===== config.mk =====
export PLATFORM = asap7
export DESIGN_NAME = draw_triangle_pipe_flat
export DESIGN_NICKNAME = d
export VERILOG_FILES = /design/src/rtl/draw_triangle_pipe_if.sv /design/src/rtl/draw_triangle_pipe.sv /design/src/flat_wrapper.sv
export SDC_FILE = /design/constraint.sdc
export NUM_CORES = 1
export LEC_CHECK = 0
export BUFFER_PORTS_ARGS = -buffer_cell BUFx2_ASAP7_75t_R
export CORE_AREA = 2 2 24.3 24.5
export CORNER = TC
export DETAILED_ROUTE_END_ITERATION = 12
export DIE_AREA = 0 0 26.3 26.5
export PLACE_DENSITY = 0.85
export SYNTH_ARGS = -nofsm -noshare
export SYNTH_HDL_FRONTEND = slang
export SYNTH_SLANG_ARGS = --single-unit

===== constraint.sdc =====
# times in ps, capacitances in fF
create_clock -name clock -period 1153 [get_ports clock]
set_input_delay 57.65 -clock clock [delete_from_list [all_inputs] [get_ports clock]]
set_output_delay 57.65 -clock clock [all_outputs]
set_load 10 [all_outputs]

===== src/rtl/draw_triangle_pipe_if.sv =====
// Vertex/colour memory ports and triangle hand-off to the rasteriser.
// master = draw_triangle_pipe side, slave = memories plus rasteriser side.
interface draw_triangle_pipe_if #(
  parameter int WIDTH        = 32,
  parameter int COLOUR_WIDTH = 3,
  parameter int ADDR_WIDTH   = 8
);
  logic [ADDR_WIDTH-1:0]   mem_read_addr;
  logic [WIDTH-1:0]        mem_read_data;
  logic [ADDR_WIDTH-1:0]   mem_col_addr;
  logic [COLOUR_WIDTH-1:0] mem_col_data;
  logic [WIDTH-1:0]        ax, ay, az, bx, by, bz, cx, cy, cz;
  logic [COLOUR_WIDTH-1:0] colour;
  logic                    draw_en;
  logic                    draw_done;

  modport master (
    output mem_read_addr, mem_col_addr,
    input  mem_read_data, mem_col_data,
    output ax, ay, az, bx, by, bz, cx, cy, cz, colour, draw_en,
    input  draw_done
  );

  modport slave (
    input  mem_read_addr, mem_col_addr,
    output mem_read_data, mem_col_data,
    input  ax, ay, az, bx, by, bz, cx, cy, cz, colour, draw_en,
    output draw_done
  );
endinterface


===== src/rtl/draw_triangle_pipe.sv =====
// Walks the screen-space vertex buffer, assembles strip/list triangles with a
// per-triangle colour and hands each one to the rasteriser.
module draw_triangle_pipe #(
  parameter int WIDTH        = 32,
  parameter int COLOUR_WIDTH = 3,
  parameter int ADDR_WIDTH   = 8
) (
  input  logic              clock,
  input  logic              reset,
  input  logic              start,
  input  logic              strip,
  input  logic [WIDTH-1:0]  count,
  output logic              done,
  output logic [2:0]        fsm_state,
  draw_triangle_pipe_if.master bus
);

  // Handshake: draw_en is a one-cycle valid; the triangle outputs then stay
  // stable until draw_done (ready) is seen in S_WAIT_DRAW. draw_done in any
  // other state is ignored.
  typedef enum logic [2:0] {
    S_IDLE      = 3'd0,
    S_FETCH     = 3'd1,
    S_DRAIN     = 3'd2,
    S_DRAW      = 3'd3,
    S_WAIT_DRAW = 3'd4
  } state_t;

  state_t                  state, state_next;
  logic                    strip_q;
  logic [WIDTH-1:0]        count_q;
  logic [WIDTH-1:0]        t;
  logic [WIDTH-1:0]        t_inc;
  logic [3:0]              words_needed;
  logic [3:0]              k;
  logic [3:0]              cap_slot;
  logic                    cap_valid;
  logic                    col_pending;
  logic [ADDR_WIDTH-1:0]   addr_q;
  logic [ADDR_WIDTH-1:0]   next_ptr;
  logic [ADDR_WIDTH-1:0]   col_addr_q;
  logic [COLOUR_WIDTH-1:0] colour_q;
  logic [WIDTH-1:0]        verts [9];
  logic                    last_fetch;
  logic                    tri_last;

  assign t_inc      = t + WIDTH'(1);
  assign tri_last   = (t_inc == count_q);
  assign last_fetch = (k == (words_needed - 4'd1));

  always_ff @(posedge clock) begin
    if (!reset) state <= S_IDLE;
    else        state <= state_next;
  end

  always_comb begin
    state_next  = state;
    done        = 1'b0;
    bus.draw_en = 1'b0;
    case (state)
      S_IDLE: begin
        done = 1'b1;
        if (start && (count != '0)) state_next = S_FETCH;
      end
      S_FETCH:     if (last_fetch) state_next = S_DRAIN;
      S_DRAIN:     state_next = S_DRAW;
      S_DRAW: begin
        bus.draw_en = 1'b1;
        state_next  = S_WAIT_DRAW;
      end
      S_WAIT_DRAW: if (bus.draw_done) state_next = tri_last ? S_IDLE : S_FETCH;
      default:     state_next = S_IDLE;
    endcase
  end

  // Reads are contiguous for both topologies: a list triangle takes the next
  // 9 words, a strip triangle after the first takes the next 3 (one vertex).
  always_ff @(posedge clock) begin
    if (!reset) begin
      strip_q      <= 1'b0;
      count_q      <= '0;
      t            <= '0;
      words_needed <= 4'd9;
      k            <= 4'd0;
      cap_slot     <= 4'd0;
      cap_valid    <= 1'b0;
      col_pending  <= 1'b0;
      addr_q       <= '0;
      next_ptr     <= '0;
      col_addr_q   <= '0;
      colour_q     <= '0;
      for (int i = 0; i < 9; i++) verts[i] <= '0;
    end else begin
      cap_valid   <= (state == S_FETCH);
      cap_slot    <= ((words_needed == 4'd9) ? 4'd0 : 4'd6) + k;
      col_pending <= (state == S_FETCH) && (k == 4'd0);
      if (cap_valid)   verts[cap_slot] <= bus.mem_read_data;
      if (col_pending) colour_q        <= bus.mem_col_data;

      case (state)
        S_IDLE: begin
          if (start) begin
            strip_q      <= strip;
            count_q      <= count;
            t            <= '0;
            k            <= 4'd0;
            words_needed <= 4'd9;
            addr_q       <= '0;
            col_addr_q   <= '0;
          end
        end
        S_FETCH: begin
          k <= k + 4'd1;
          if (last_fetch) next_ptr <= addr_q + ADDR_WIDTH'(1);
          else            addr_q   <= addr_q + ADDR_WIDTH'(1);
        end
        S_WAIT_DRAW: begin
          if (bus.draw_done) begin
            t            <= t_inc;
            k            <= 4'd0;
            words_needed <= strip_q ? 4'd3 : 4'd9;
            if (!tri_last) begin
              addr_q     <= next_ptr;
              col_addr_q <= t_inc[ADDR_WIDTH-1:0];
              if (strip_q) begin
                verts[0] <= verts[3];
                verts[1] <= verts[4];
                verts[2] <= verts[5];
                verts[3] <= verts[6];
                verts[4] <= verts[7];
                verts[5] <= verts[8];
              end
            end
          end
        end
        default: ;
      endcase
    end
  end

  assign fsm_state         = state;
  assign bus.mem_read_addr = addr_q;
  assign bus.mem_col_addr  = col_addr_q;
  assign bus.ax            = verts[0];
  assign bus.ay            = verts[1];
  assign bus.az            = verts[2];
  assign bus.bx            = verts[3];
  assign bus.by            = verts[4];
  assign bus.bz            = verts[5];
  assign bus.cx            = verts[6];
  assign bus.cy            = verts[7];
  assign bus.cz            = verts[8];
  assign bus.colour        = colour_q;

endmodule

===== src/flat_wrapper.sv =====
// flat-port wrapper written by rule: the top's interface ports become plain ports
module draw_triangle_pipe_flat 
#(
  parameter int WIDTH        = 32,
  parameter int COLOUR_WIDTH = 3,
  parameter int ADDR_WIDTH   = 8
)
  (clock, reset, start, strip, count, done, fsm_state, bus_mem_read_addr, bus_mem_col_addr, bus_mem_read_data, bus_mem_col_data, bus_ax, bus_ay, bus_az, bus_bx, bus_by, bus_bz, bus_cx, bus_cy, bus_cz, bus_colour, bus_draw_en, bus_draw_done);
  draw_triangle_pipe_if #(.WIDTH(WIDTH), .COLOUR_WIDTH(COLOUR_WIDTH), .ADDR_WIDTH(ADDR_WIDTH)) bus_i ();
  input  logic clock;
  input  logic reset;
  input  logic start;
  input  logic strip;
  input  logic [WIDTH-1:0] count;
  output logic done;
  output logic [2:0] fsm_state;
  output wire logic [$bits(bus_i.mem_read_addr)-1:0] bus_mem_read_addr;
  output wire logic [$bits(bus_i.mem_col_addr)-1:0] bus_mem_col_addr;
  input wire logic [$bits(bus_i.mem_read_data)-1:0] bus_mem_read_data;
  input wire logic [$bits(bus_i.mem_col_data)-1:0] bus_mem_col_data;
  output wire logic [$bits(bus_i.ax)-1:0] bus_ax;
  output wire logic [$bits(bus_i.ay)-1:0] bus_ay;
  output wire logic [$bits(bus_i.az)-1:0] bus_az;
  output wire logic [$bits(bus_i.bx)-1:0] bus_bx;
  output wire logic [$bits(bus_i.by)-1:0] bus_by;
  output wire logic [$bits(bus_i.bz)-1:0] bus_bz;
  output wire logic [$bits(bus_i.cx)-1:0] bus_cx;
  output wire logic [$bits(bus_i.cy)-1:0] bus_cy;
  output wire logic [$bits(bus_i.cz)-1:0] bus_cz;
  output wire logic [$bits(bus_i.colour)-1:0] bus_colour;
  output wire logic [$bits(bus_i.draw_en)-1:0] bus_draw_en;
  input wire logic [$bits(bus_i.draw_done)-1:0] bus_draw_done;
  assign bus_mem_read_addr = bus_i.mem_read_addr;
  assign bus_mem_col_addr = bus_i.mem_col_addr;
  assign bus_i.mem_read_data = bus_mem_read_data;
  assign bus_i.mem_col_data = bus_mem_col_data;
  assign bus_ax = bus_i.ax;
  assign bus_ay = bus_i.ay;
  assign bus_az = bus_i.az;
  assign bus_bx = bus_i.bx;
  assign bus_by = bus_i.by;
  assign bus_bz = bus_i.bz;
  assign bus_cx = bus_i.cx;
  assign bus_cy = bus_i.cy;
  assign bus_cz = bus_i.cz;
  assign bus_colour = bus_i.colour;
  assign bus_draw_en = bus_i.draw_en;
  assign bus_i.draw_done = bus_draw_done;
  draw_triangle_pipe #(.WIDTH(WIDTH), .COLOUR_WIDTH(COLOUR_WIDTH), .ADDR_WIDTH(ADDR_WIDTH)) u_core (.clock(clock), .reset(reset), .start(start), .strip(strip), .count(count), .done(done), .fsm_state(fsm_state), .bus(bus_i));
endmodule

[Yosys cells after proc, flatten, opt, wreduce, memory -nomap -nowiden]
Memory sizes are Yosys's and may differ from the RTL's.
Index checks and enable logic that the tools add are counted.
W data, S select, Z words.
Operators by class
  multiply operators: 0
  $lt $le $gt $ge: 0
  reduce and logical (&&, ||, !) cells: 15
  divide/modulo/power cells: 0
  shift-type cells: 0
  multiplexer cells: 45
  bitwise gates (word level): 24
  eq/ne operators: 19
  add/sub/neg operators: 5
Operators with widths (number)
  $mux W32: 9
  $pmux W32 S2: 1
  $mux W8: 6
  $add A32 B1 Y32 const B: 1
  $eq A32 B32 Y1: 1
  $reduce_bool A32 Y1: 1
  $reduce_or A32 Y1: 1
  $eq A4 B4 Y1 const B: 7
  $mux W4: 6
  $pmux W8 S3: 1
  $pmux W8 S2: 1
  $pmux W3 S5: 1
  $mux W1: 14
  $and A1 B1 Y1: 12
  $mux W3: 4
  $pmux W4 S3: 1
  $reduce_and A3 Y1: 3
  $add A8 B1 Y8 const B: 1
  $ne A2 B2 Y1 const B: 4
  $pmux W4 S2: 1
  $eq A3 B2 Y1 const B: 2
  $not A1 Y1: 6
  $or A1 B1 Y1: 6
  $reduce_and A5 Y1: 1
  14 further kinds: 17
Storage, ports and cells
  memories: 1
  memory bits (writable): 288
  register bits after elaboration: 109
  bits in read-only memories: 0
  input bits: 72
  latch bits: 0
  word-level logic and storage cells: 122
  output and inout port bits: 312
Memory list
  u_core.verts: depth 9, width 32, rd ports 9, clocked after Yosys merged registers in 0, write ports 9, RTL line draw_triangle_pipe.sv:43  | logic [WIDTH-1:0] verts [9];

[Logic depth before layout (Yosys ltp)]
Gate-level depths: netlist of the first run.
  depth after elaboration: 17
  mapped depth: 16
  gate-level depth less buffers: 9

[Worst setup path after synthesis of the first run]
No wires, ideal clock.
  kind: register to register
  start: reg u_core.t[2]
  end: mem u_core.verts[1][0]
  setup time: 20.1 ps
  arrival time: 471.1 ps
  data required time: 1132.9 ps
  path slack: 661.8 ps
  stages on the path, launching flop included: 16
  clock period less this slack: 491.2 ps
  path through: DFFHQNx1 -> OR5x1 -> BUFx3 -> OR2x2 -> BUFx3 -> BUFx3 -> NOR2x1 -> XNOR2x2 -> NOR3x1 -> AND4x1 -> AND3x1 -> BUFx6f -> BUFx6f -> BUFx3 -> OA21x2 -> AO21x2
RTL lines
  start: declaration: RTL line draw_triangle_pipe.sv:32  | logic [WIDTH-1:0] t;
  start signal: assignment: RTL line draw_triangle_pipe.sv:119  | t <= t_inc;
  end: declaration: RTL line draw_triangle_pipe.sv:43

==> results of run 1 <==
state kept, by name, indices dropped and copies added (netlist names):
name,flops
u_core.col_pending,1
u_core.fsm_state,3
u_core.bus.mem_col_addr,8
u_core.k,4
u_core.words_needed,2
u_core.cap_valid,1
u_core.next_ptr,8
u_core.strip_q,1
u_core.cap_slot,4
u_core.bus.mem_read_addr,8
u_core.count_q,32
u_core.verts,288
u_core.t,32
u_core.bus.colour,3
cells by family (layout without fill, tap and decap cells):
group	Yosys count	in the layout	synth area share, %
buf+inv	589	838	12.58
xor+xnor	48	48	2.620
flops	395	395	39.12
simple gates	553	553	16.93
compound gates	868	868	28.75
cells in the final DEF, fill, tap and decap left out, types with 33 or more instances in the layout:
cell	count
BUFx2	425
AO21x1	424
DFFHQNx1	395
INVx1	359
AND3x1	314
OA21x2	226
AO21x2	99
OA211x2	56
NAND2x1	49
OR3x1	48
NOR2x1	35
XNOR2x2	33
metal layers:
metal	wire [um]	vias to the layer above
M2	2628	12755
M4	1189	296
M6	0	0
M5	341	2
M7	0	-
M3	4033	2148
M1	-	8706
cell type report:
| cell class | count | area share (%) |
|---|---|---|
| sequential | 395 | 35.95 |
| clock inverter | 6 | 0.1547 |
| inverter | 359 | 4.901 |
| multi-input combinational | 1469 | 44.39 |
| tap | 164 | 1.493 |
| timing repair buffer | 440 | 10.51 |
| clock buffer | 33 | 2.599 |
how the worst max path moves through the flow:
stage                            from             endpoint  slack (ps)
after floorplan           u_core.t[2]   u_core.verts[1][0]         662
after global placement    u_core.t[0]  u_core.verts[4][26]         389
after detailed placement  u_core.t[0]  u_core.verts[4][23]         382
after CTS                 u_core.t[0]   u_core.verts[4][7]         380
after global routing      u_core.t[0]  u_core.verts[2][27]         331
final                     u_core.t[0]  u_core.verts[5][27]         333
critical path: cells and delay by family, from the launching register on:
kind | cells | cell delay [ps]
compound gates | 2 | 68
xor+xnor | 1 | 35
buf+inv | 2 | 171
flops | 1 | 76
simple gates | 6 | 350
power by group through the flow:
stage               Combinational, W  Clock [W]  Sequential [W]
global route                0.000119   0.000307        0.000432
finish                      0.000115   0.000297        0.000431
detailed placement          0.000110          0        0.000446
CTS                         0.000113   0.000296        0.000433
floorplan                  0.0000948          0        0.000444
global placement            0.000109          0        0.000446
through the flow:
| step | hold slack (ps) | instances | power (W) | setup WS, ps |
|---|---|---|---|---|
| floorplan | 64.89 | 2453 | 0.0005392 | 661.8 |
| global placement | 63.02 | 2782 | 0.0005554 | 389.3 |
| detailed placement | 63.88 | 2782 | 0.0005567 | 381.6 |
| CTS | 0.3776 | 2857 | 0.0008411 | 379.9 |
| global route | -0.4166 | 2866 | 0.0008568 | 331.3 |
| finish | 1.594 | 2866 | 0.0008432 | 333.2 |
repair_timing:
action                     in CTS  in global routing
setup endpoints to repair       0                  0
hold buffers                   36                  6
hold endpoints to repair       36                  6
==> out/results.txt, run 1 <==
Status: finished, final reports clean
Post-synthesis net count: 2525
Clock skew: 11.49 ps
Critical Path Max Stage Delay: 105 ps
R2R depth: 11
# resized after CTS: 0
P per Cell Area: 2632 nW/um^2
Filler cells: 2482
Fin. max-slew vios: 0
Reg2reg start: u_core.t[0]
Top cell type's share of synthesized area: 39.12%
Dominant cell type by area after synthesis: DFFHQNx1
Routed wire length: 8193 um
Worst Path Arrival: 895 ps
Leakage power: 352.4 nW
Vias: 23907
Hold Fails Final Rpt: 0
Crit. End Element: flop
M2 Usage GRT: 28.61%
Share of cells above drive strength 1: 35.42%
Initial core utilization: 59.77%
Final nets: 2759
Sequential share of power: 51.2%
WHS Endpoint: u_core.verts[8][28]
WS Path Type: flop to flop
Finished Core Util: 65.04%
Tcrit/Tclk final: 71.10%
Number of global-route vias before repair: 20234
Prevailing post-synth register cell: DFFHQNx1
Final setup vio count: 0
Hpwl dp: 5595 um
Worst path slowest cell: OR5x1
Hold crit path type: input port to flop
Worst-margin pin slew: 285.4 ps
Seq/Total Area, Yosys: 39.12%
Fmax: 1220 MHz
Post-route ant nets: 0
First-pass GRT wire length: 11910 um
Largest cells by area after synthesis: DFFHQNx1 39%, AO21x1 13%, AND3x1 9.3%
Top Ports: 384
Setup TNS: 0 ps
Synthesized flop and latch total: 395
FF/Latch Area: 115.2 um^2
YS warnings: 1
TritonCTS Buffers: 22
Cell Int Power: 0.0006195 W
Area grow syn2layout: 8.814%
Worst Min Path Start: bus_mem_read_data[28]
Relative slew slack: 10.81%
R2R setup slack: 333 ps
CTS tree: done
Clk sinks: 395
Clock Latency Late Sink: 97 ps
# rows: 82
H-Tree Depth: 1
Via/cell ratio: 8.342
Combinational share of power: 13.7%
Cell chain of the critical path: OR5x1 > OR2x2 > OR3x1 > XNOR2x2 > AND4x1 > AND5x1 > AND3x1 > BUFx3 > BUFx6f > OA21x2 > AO21x2
Routed len/inst: 2.859 um
Total die area: 697.0 um^2
Sw Ratio: 26.49%
Final Critical Period: 819.8 ps
Mapped Area: 294.4 um^2
Most common cell in the netlist: AO21x1
Largest net degree at the start of global routing: 213
Final GP Congestion: 0.5968
Diode count: 0
Core box area: 492.6 um^2
Multi-input gate area in the final layout: 142.2 um^2
Drt pass-1 iters: 4
R2R Path End: u_core.verts[5][27]
RSZ-0062 raised after global routing: no
Psw: 0.0002234 W
CP Launch Type: flop
Die Ht: 26.50 um
DIE WIDTH: 26.30 um
CP max FO: 123
Syn avg cell area: 0.1200 um^2
VDD IR-drop max: 0.001307 V
Clock Path Buffers: 3
Clock slew at reported path FFs: 20 ps
Post-CTS setup buffer count: 0
GRT busiest layer: M2
M3 usage: 27.77%
GR Util All Layers: 13.25%
Async S/R FF share, synth: 0%
Design area: 320.4 um^2
Hold path depth: 2
Top cells by count, synth: 424 x AO21x1, 395 x DFFHQNx1, 359 x INVx1, 314 x AND3x1, 226 x OA21x2
Overflow after GRT: 0
DRT iter0 DRCs: 631
Post-DP Area: 307.2 um^2
Req. time, crit path: 1228 ps
DRC: 0
Max-Cap Viols: 0
Clk network pwr share: 35.2%
Post-synth cell types: 36
Root Driver: BUFx8
Port bufs: 383
M4 GRT Util: 4.732%
Syn Inst Count: 2453
Note: power is estimated with default switching activity, not from simulation.
==> inputs of run 2 (changes only) <==
--- a/config.mk
+++ b/config.mk
@@ -5,12 +5,13 @@
 export SDC_FILE = /design/constraint.sdc
 export NUM_CORES = 1
 export LEC_CHECK = 0
+export ABC_AREA = 1
 export BUFFER_PORTS_ARGS = -buffer_cell BUFx2_ASAP7_75t_R
-export CORE_AREA = 2 2 24.3 24.5
+export CORE_AREA = 2 2 26 26.2
 export CORNER = TC
 export DETAILED_ROUTE_END_ITERATION = 12
-export DIE_AREA = 0 0 26.3 26.5
-export PLACE_DENSITY = 0.85
+export DIE_AREA = 0 0 28 28.2
+export PLACE_DENSITY = 0.82
 export SYNTH_ARGS = -nofsm -noshare
 export SYNTH_HDL_FRONTEND = slang
 export SYNTH_SLANG_ARGS = --single-unit
==> constraint.sdc (replaced) <==
# times in ps, capacitances in fF
create_clock -name clock -period 800 [get_ports clock]
set_input_delay 40 -clock clock [delete_from_list [all_inputs] [get_ports clock]]
set_output_delay 40 -clock clock [all_outputs]
set_load 10 [all_outputs]
==> out/results.txt, run 2 <==
Largest cells by area after synthesis: DFFHQNx1 35%, NAND2x1 19%, OAI21x1 9.1%
YS warnings: 1
Post-CTS setup buffer count: 0
Root Driver: BUFx8
Req. time, crit path: 887 ps
Fin. max-slew vios: 0
Status: finished, final reports clean
Drt pass-1 iters: 4
Core box area: 574.8 um^2
Total power: 0.001563 W
CP max FO: 37
Overflow after GRT: 0
VDD IR-drop max: 0.001828 V
Crit. End Element: flop
Most flop-heavy register: u_core.verts
Max-Cap Viols: 0
Port bufs: 383
Diode count: 0
Largest net degree at the start of global routing: 102
Cell family with most CP delay: simple AND/OR/NAND/NOR gates
Async S/R FF share, synth: 0%
Total die area: 789.6 um^2
Critical Path Max Stage Delay: 104 ps
Clk sinks: 395
Final setup vio count: 0
Syn Inst Count: 2692
CTS tree: done
Clock Path Buffers: 3
Fmax: 1507 MHz
DRT iter0 DRCs: 656
Post-synth cell types: 33
First-pass GRT wire length: 12530 um
CP Launch Type: flop
Largest regs: u_core.verts: 288 flops, u_core.count_q: 32 flops, u_core.t: 32 flops
Tcrit/Tclk final: 82.96%
Hold Fails Final Rpt: 0
Leakage power: 373.1 nW
Top cells by count, synth: 711 x NAND2x1, 434 x INVx1, 395 x DFFHQNx1, 257 x OAI21x1, 176 x NAND2x2
Most frequent cells in the layout: 711 x NAND2x1, 526 x BUFx2, 434 x INVx1
Top Ports: 384
Relative slew slack: 9.775%
Max reg flops: 288
Final nets: 3159
Worst Path Arrival: 751 ps
Final Critical Period: 663.7 ps
Clock skew: 12.20 ps
Cell chain of the critical path: NOR2x2 > NAND2x2 > NOR2x2 > NAND2x1 > NOR2x1 > OAI21x1 > OAI21x1 > NOR2x1 > NAND2x1 > NOR2x1 > NAND2x2 > OAI21x1 > BUFx3 > BUFx3 > NAND2x1 > NAND2x1 > OAI21x1
Clock Latency Late Sink: 99 ps
Post-route ant nets: 0
DIE WIDTH: 28 um
Number of global-route vias before repair: 22150
H-Tree Depth: 1
# rows: 89
Most common cell in the netlist: NAND2x1
P per Cell Area: 4251 nW/um^2
Area grow syn2layout: 11.57%
# resized after CTS: 0
Final GP Congestion: 0.6191
Mapped Area: 329.6 um^2
GR Util All Layers: 12.23%
Worst path slowest cell: BUFx3
Routed wire length: 8304 um
Share of cells above drive strength 1: 30.09%
Dominant cell type by area after synthesis: DFFHQNx1
WS Path Type: flop to flop
Seq/Total Area, Yosys: 34.95%
Clock slew at reported path FFs: 22 ps
Routed len/inst: 2.530 um
DRC: 0
TritonCTS Buffers: 23
Commonest non-fill, non-tap cell in the layout: NAND2x1
Top cell type's share of synthesized area: 34.95%
Vias: 24003
Hold-fix buffers, CTS: 137
Hold crit path type: input port to flop
Critical path buffers and inverters: 2
Synthesized flop and latch total: 395
Worst-margin pin slew: 288.7 ps
Post-synthesis net count: 2764
Hpwl dp: 6143 um
RSZ-0062 raised after global routing: no
Via/cell ratio: 7.314
Prevailing post-synth register cell: DFFHQNx1
Die Ht: 28.20 um
Initial core utilization: 57.33%
Setup TNS: 0 ps
Syn avg cell area: 0.1224 um^2
-- run 2: cell type report --
class	count	area (um^2)
timing repair buffer	542	40.47
clock inverter	7	0.9331
sequential	395	115.2
inverter	436	19.10
multi-input combinational	1689	178.5
clock buffer	35	8.340
fill	2805	207.1
tap	178	5.190
-- run 2: power by group --
part	internal [W]	switching, W
registers	0.000661	0.0000429
logic	0.000145	0.000281
clock network	0.000219	0.000215
-- run 2: through the flow --
step / setup slack, ps / std cells / area [um^2] / hold slack, ps / util (%)
4_1_cts: 152.3 / 3281 / 367.5 / 0.1031 / 63.93
3_5_place_dp: 160.4 / 3102 / 348.2 / 51.60 / 60.58
6_report: 136.3 / 3282 / 367.7 / 1.691 / 63.97
5_1_grt: 120.3 / 3282 / 367.7 / 0.4877 / 63.97
2_1_floorplan: 331.0 / 2692 / 329.6 / 46.76 / -
3_3_place_gp: 167.9 / 3102 / 348.2 / 51.32 / 60.58
-- run 2: routing by layer --
metal	GRT usage (%)	vias up	wire length, um
M1	-	9161	-
M2	27.04	12740	2831
M3	25.26	1788	4024
M4	4.252	308	1107
M5	2.833	4	338
M6	0	2	1
M7	0	-	0
-- run 2: logic make-up (layout without fill, tap and decap cells) --
| kind of cell | after synthesis | in the layout | share of synthesized area, % |
|---|---|---|---|
| AOI/OAI and AO/OA | 539 | 539 | 18.79 |
| and+or+nand+nor | 1125 | 1125 | 34.14 |
| DFF | 395 | 395 | 34.95 |
| xor gates and xnor gates | 25 | 25 | 1.221 |
| buffers and inverters | 608 | 1020 | 10.89 |
-- run 2: tightest hold or removal path: stages --
cell    delay [ps]
BUFx2           15
BUFx2           30
AO32x1          29
-- run 2: path summary, 6_finish.rpt --
kind                            depth (start not counted)                  end  slack (ps)                   from
worst max-delay path                                   17   u_core.verts[0][4]         136            u_core.t[0]
worst min register to register                          1   u_core.verts[1][5]          51     u_core.verts[1][5]
worst min-delay path                                    3  u_core.verts[6][24]           2  bus_mem_read_data[24]
worst max register to register                         17   u_core.verts[0][4]         136            u_core.t[0]
==> inputs of run 3 (changes only) <==
==> constraint.sdc (replaced) <==
# times in ps, capacitances in fF
create_clock -name clock -period 690 [get_ports clock]
set_input_delay 34.5 -clock clock [delete_from_list [all_inputs] [get_ports clock]]
set_output_delay 34.5 -clock clock [all_outputs]
set_load 10 [all_outputs]
==> out/results.txt, run 3 (same netlist as run 2, synthesis figures left out) <==
Status: finished, final reports clean
Max-Cap Viols: 0
Core box area: 574.8 um^2
Commonest non-fill, non-tap cell in the layout: NAND2x1
Critical Path Source: u_core.t[0]
Port bufs: 383
Via/cell ratio: 7.407
Leakage power: 378.3 nW
Reg2reg start: u_core.t[0]
First-pass GRT wire length: 12830 um
Tcrit/Tclk final: 93.39%
Worst Path Arrival: 719 ps
Fin cells: 3309
DRT iter0 DRCs: 593
Share of cells above drive strength 1: 30.69%
P per Cell Area: 4945 nW/um^2
Hold Fails Final Rpt: 0
Most flop-heavy register: u_core.verts
Top Ports: 384
Worst path slowest cell: DFFHQNx1
Final GP Congestion: 0.6077
Root Driver: BUFx8
Cell chain of the critical path: NOR2x2 > NAND2x2 > NOR2x2 > NAND2x1 > NOR2x1 > INVx1 > NAND3x1 > NAND2x1 > NOR2x1 > NAND2x1 > NOR2x1 > NAND2x2 > OAI21x1 > BUFx24 > NAND2x2 > NAND2x1 > OAI21x1
Hpwl dp: 6192 um
Number of global-route vias before repair: 22372
Initial core utilization: 57.33%
GR Util All Layers: 12.59%
RSZ-0062 raised after global routing: no
# rows: 89
Final setup vio count: 0
Crit. End Element: flop
CP Launch Type: flop
CP max FO: 97
Fmax: 1552 MHz
Filler cells: 2798
Final Critical Period: 644.4 ps
Drt pass-1 iters: 4
Vias: 24509
DRT M2 WL: 2885 um
Die Ht: 28.20 um
Diode count: 0
FF/Latch Area: 115.2 um^2
TritonCTS Buffers: 22
Clk sinks: 395
M4 Routed Length: 1156 um
Clock Path Buffers: 3
Clock Latency Late Sink: 98 ps
M3 wire len: 4217 um
Routed len/inst: 2.591 um
Most frequent CP cell: NAND2x1
Hold crit path type: input port to flop
Worst Min Path Start: bus_mem_read_data[31]
Overflow after GRT: 0
Largest net degree at the start of global routing: 98
Max reg flops: 288
Area grow syn2layout: 12.47%
Total power: 0.001833 W
Critical Path Max Stage Delay: 91 ps
Relative slew slack: 6.642%
Final nets: 3188
Largest regs: u_core.verts: 288 flops, u_core.count_q: 32 flops, u_core.t: 32 flops
Routed wire length: 8573 um
Number of placed instances with taps included: 3108
WS Path Type: flop to flop
Finished Core Util: 64.48%
Req. time, crit path: 764 ps
Post-route ant nets: 0
Fin. max-slew vios: 0
Total die area: 789.6 um^2
VDD IR-drop max: 0.002449 V
Multi-input gate area in the final layout: 178.5 um^2
Worst-margin pin slew: 298.7 ps
H-Tree Depth: 1
DIE WIDTH: 28 um
Clock slew at reported path FFs: 18 ps
DRC: 0
Setup TNS: 0 ps
Clock skew: 12.16 ps
Most frequent cells in the layout: 711 x NAND2x1, 547 x BUFx2, 434 x INVx1
CTS tree: done
[run 3: changes by cell type in the layout (fill, tap and decap cells not counted)]
cell,change
BUFx10,-2
BUFx16f,-1
BUFx2,+21
BUFx24,+4
BUFx3,+5
BUFx6f,+1
CKINVDCx11,+1
CKINVDCx5p33,-1
INVx3,+3
INVx5,-2
INVx6,-1
INVx8,-1
[run 3: stage by stage]
step                instance area [um^2]  hold WS (ps)  setup WS [ps]
floorplan                          329.6         41.26          221.0
global placement                   349.1         51.32          108.5
detailed placement                 349.3         51.56          99.89
CTS                                370.7       0.06301          99.35
global route                       370.7        0.3849          27.40
finish                             370.7         2.669          45.63
[run 3: where the power goes]
group	internal [W]	switching (W)	total, W
sequential	0.000765	0.0000498	0.000815
clock	0.000272	0.000247	0.000520
combinational	0.000170	0.000328	0.000498
[run 3: cell type report]
cell class | count | area share [%]
clock buffer | 33 | 2.376
clock inverter | 6 | 0.2006
inverter | 436 | 5.153
multi-input combinational | 1689 | 48.16
sequential | 395 | 31.08
tap | 178 | 1.400
timing repair buffer | 572 | 11.64
[run 3: final timing paths]
kind	endpoint	slack, ps	depth (start not counted)
worst min register to register	u_core.verts[0][31]	51	1
worst max register to register	u_core.verts[4][18]	46	17
worst max-delay path	u_core.verts[4][18]	46	17
worst min-delay path	u_core.verts[6][31]	3	3
[run 3: per-layer routing]
layer  global-route usage (%)  vias up
M5                      2.698        2
M4                      3.674      319
M7                          0        -
M1                          -     9217
M6                          0        2
M3                      26.41     1956
M2                      28.22    13013
[run 3: worst max-delay path: cells and delay by family (launching register included)]
kind	cells	cell delay (ps)
buffers and inverters	2	65
DFF	1	91
and+or+nand+nor	13	339
AOI/OAI and AO/OA	2	33
[run 3: timing repair]
item	in CTS	in global routing
endpoints found under the hold margin	134	0
setup buffers	0	0
gates resized for setup	0	0
hold buffers	162	0
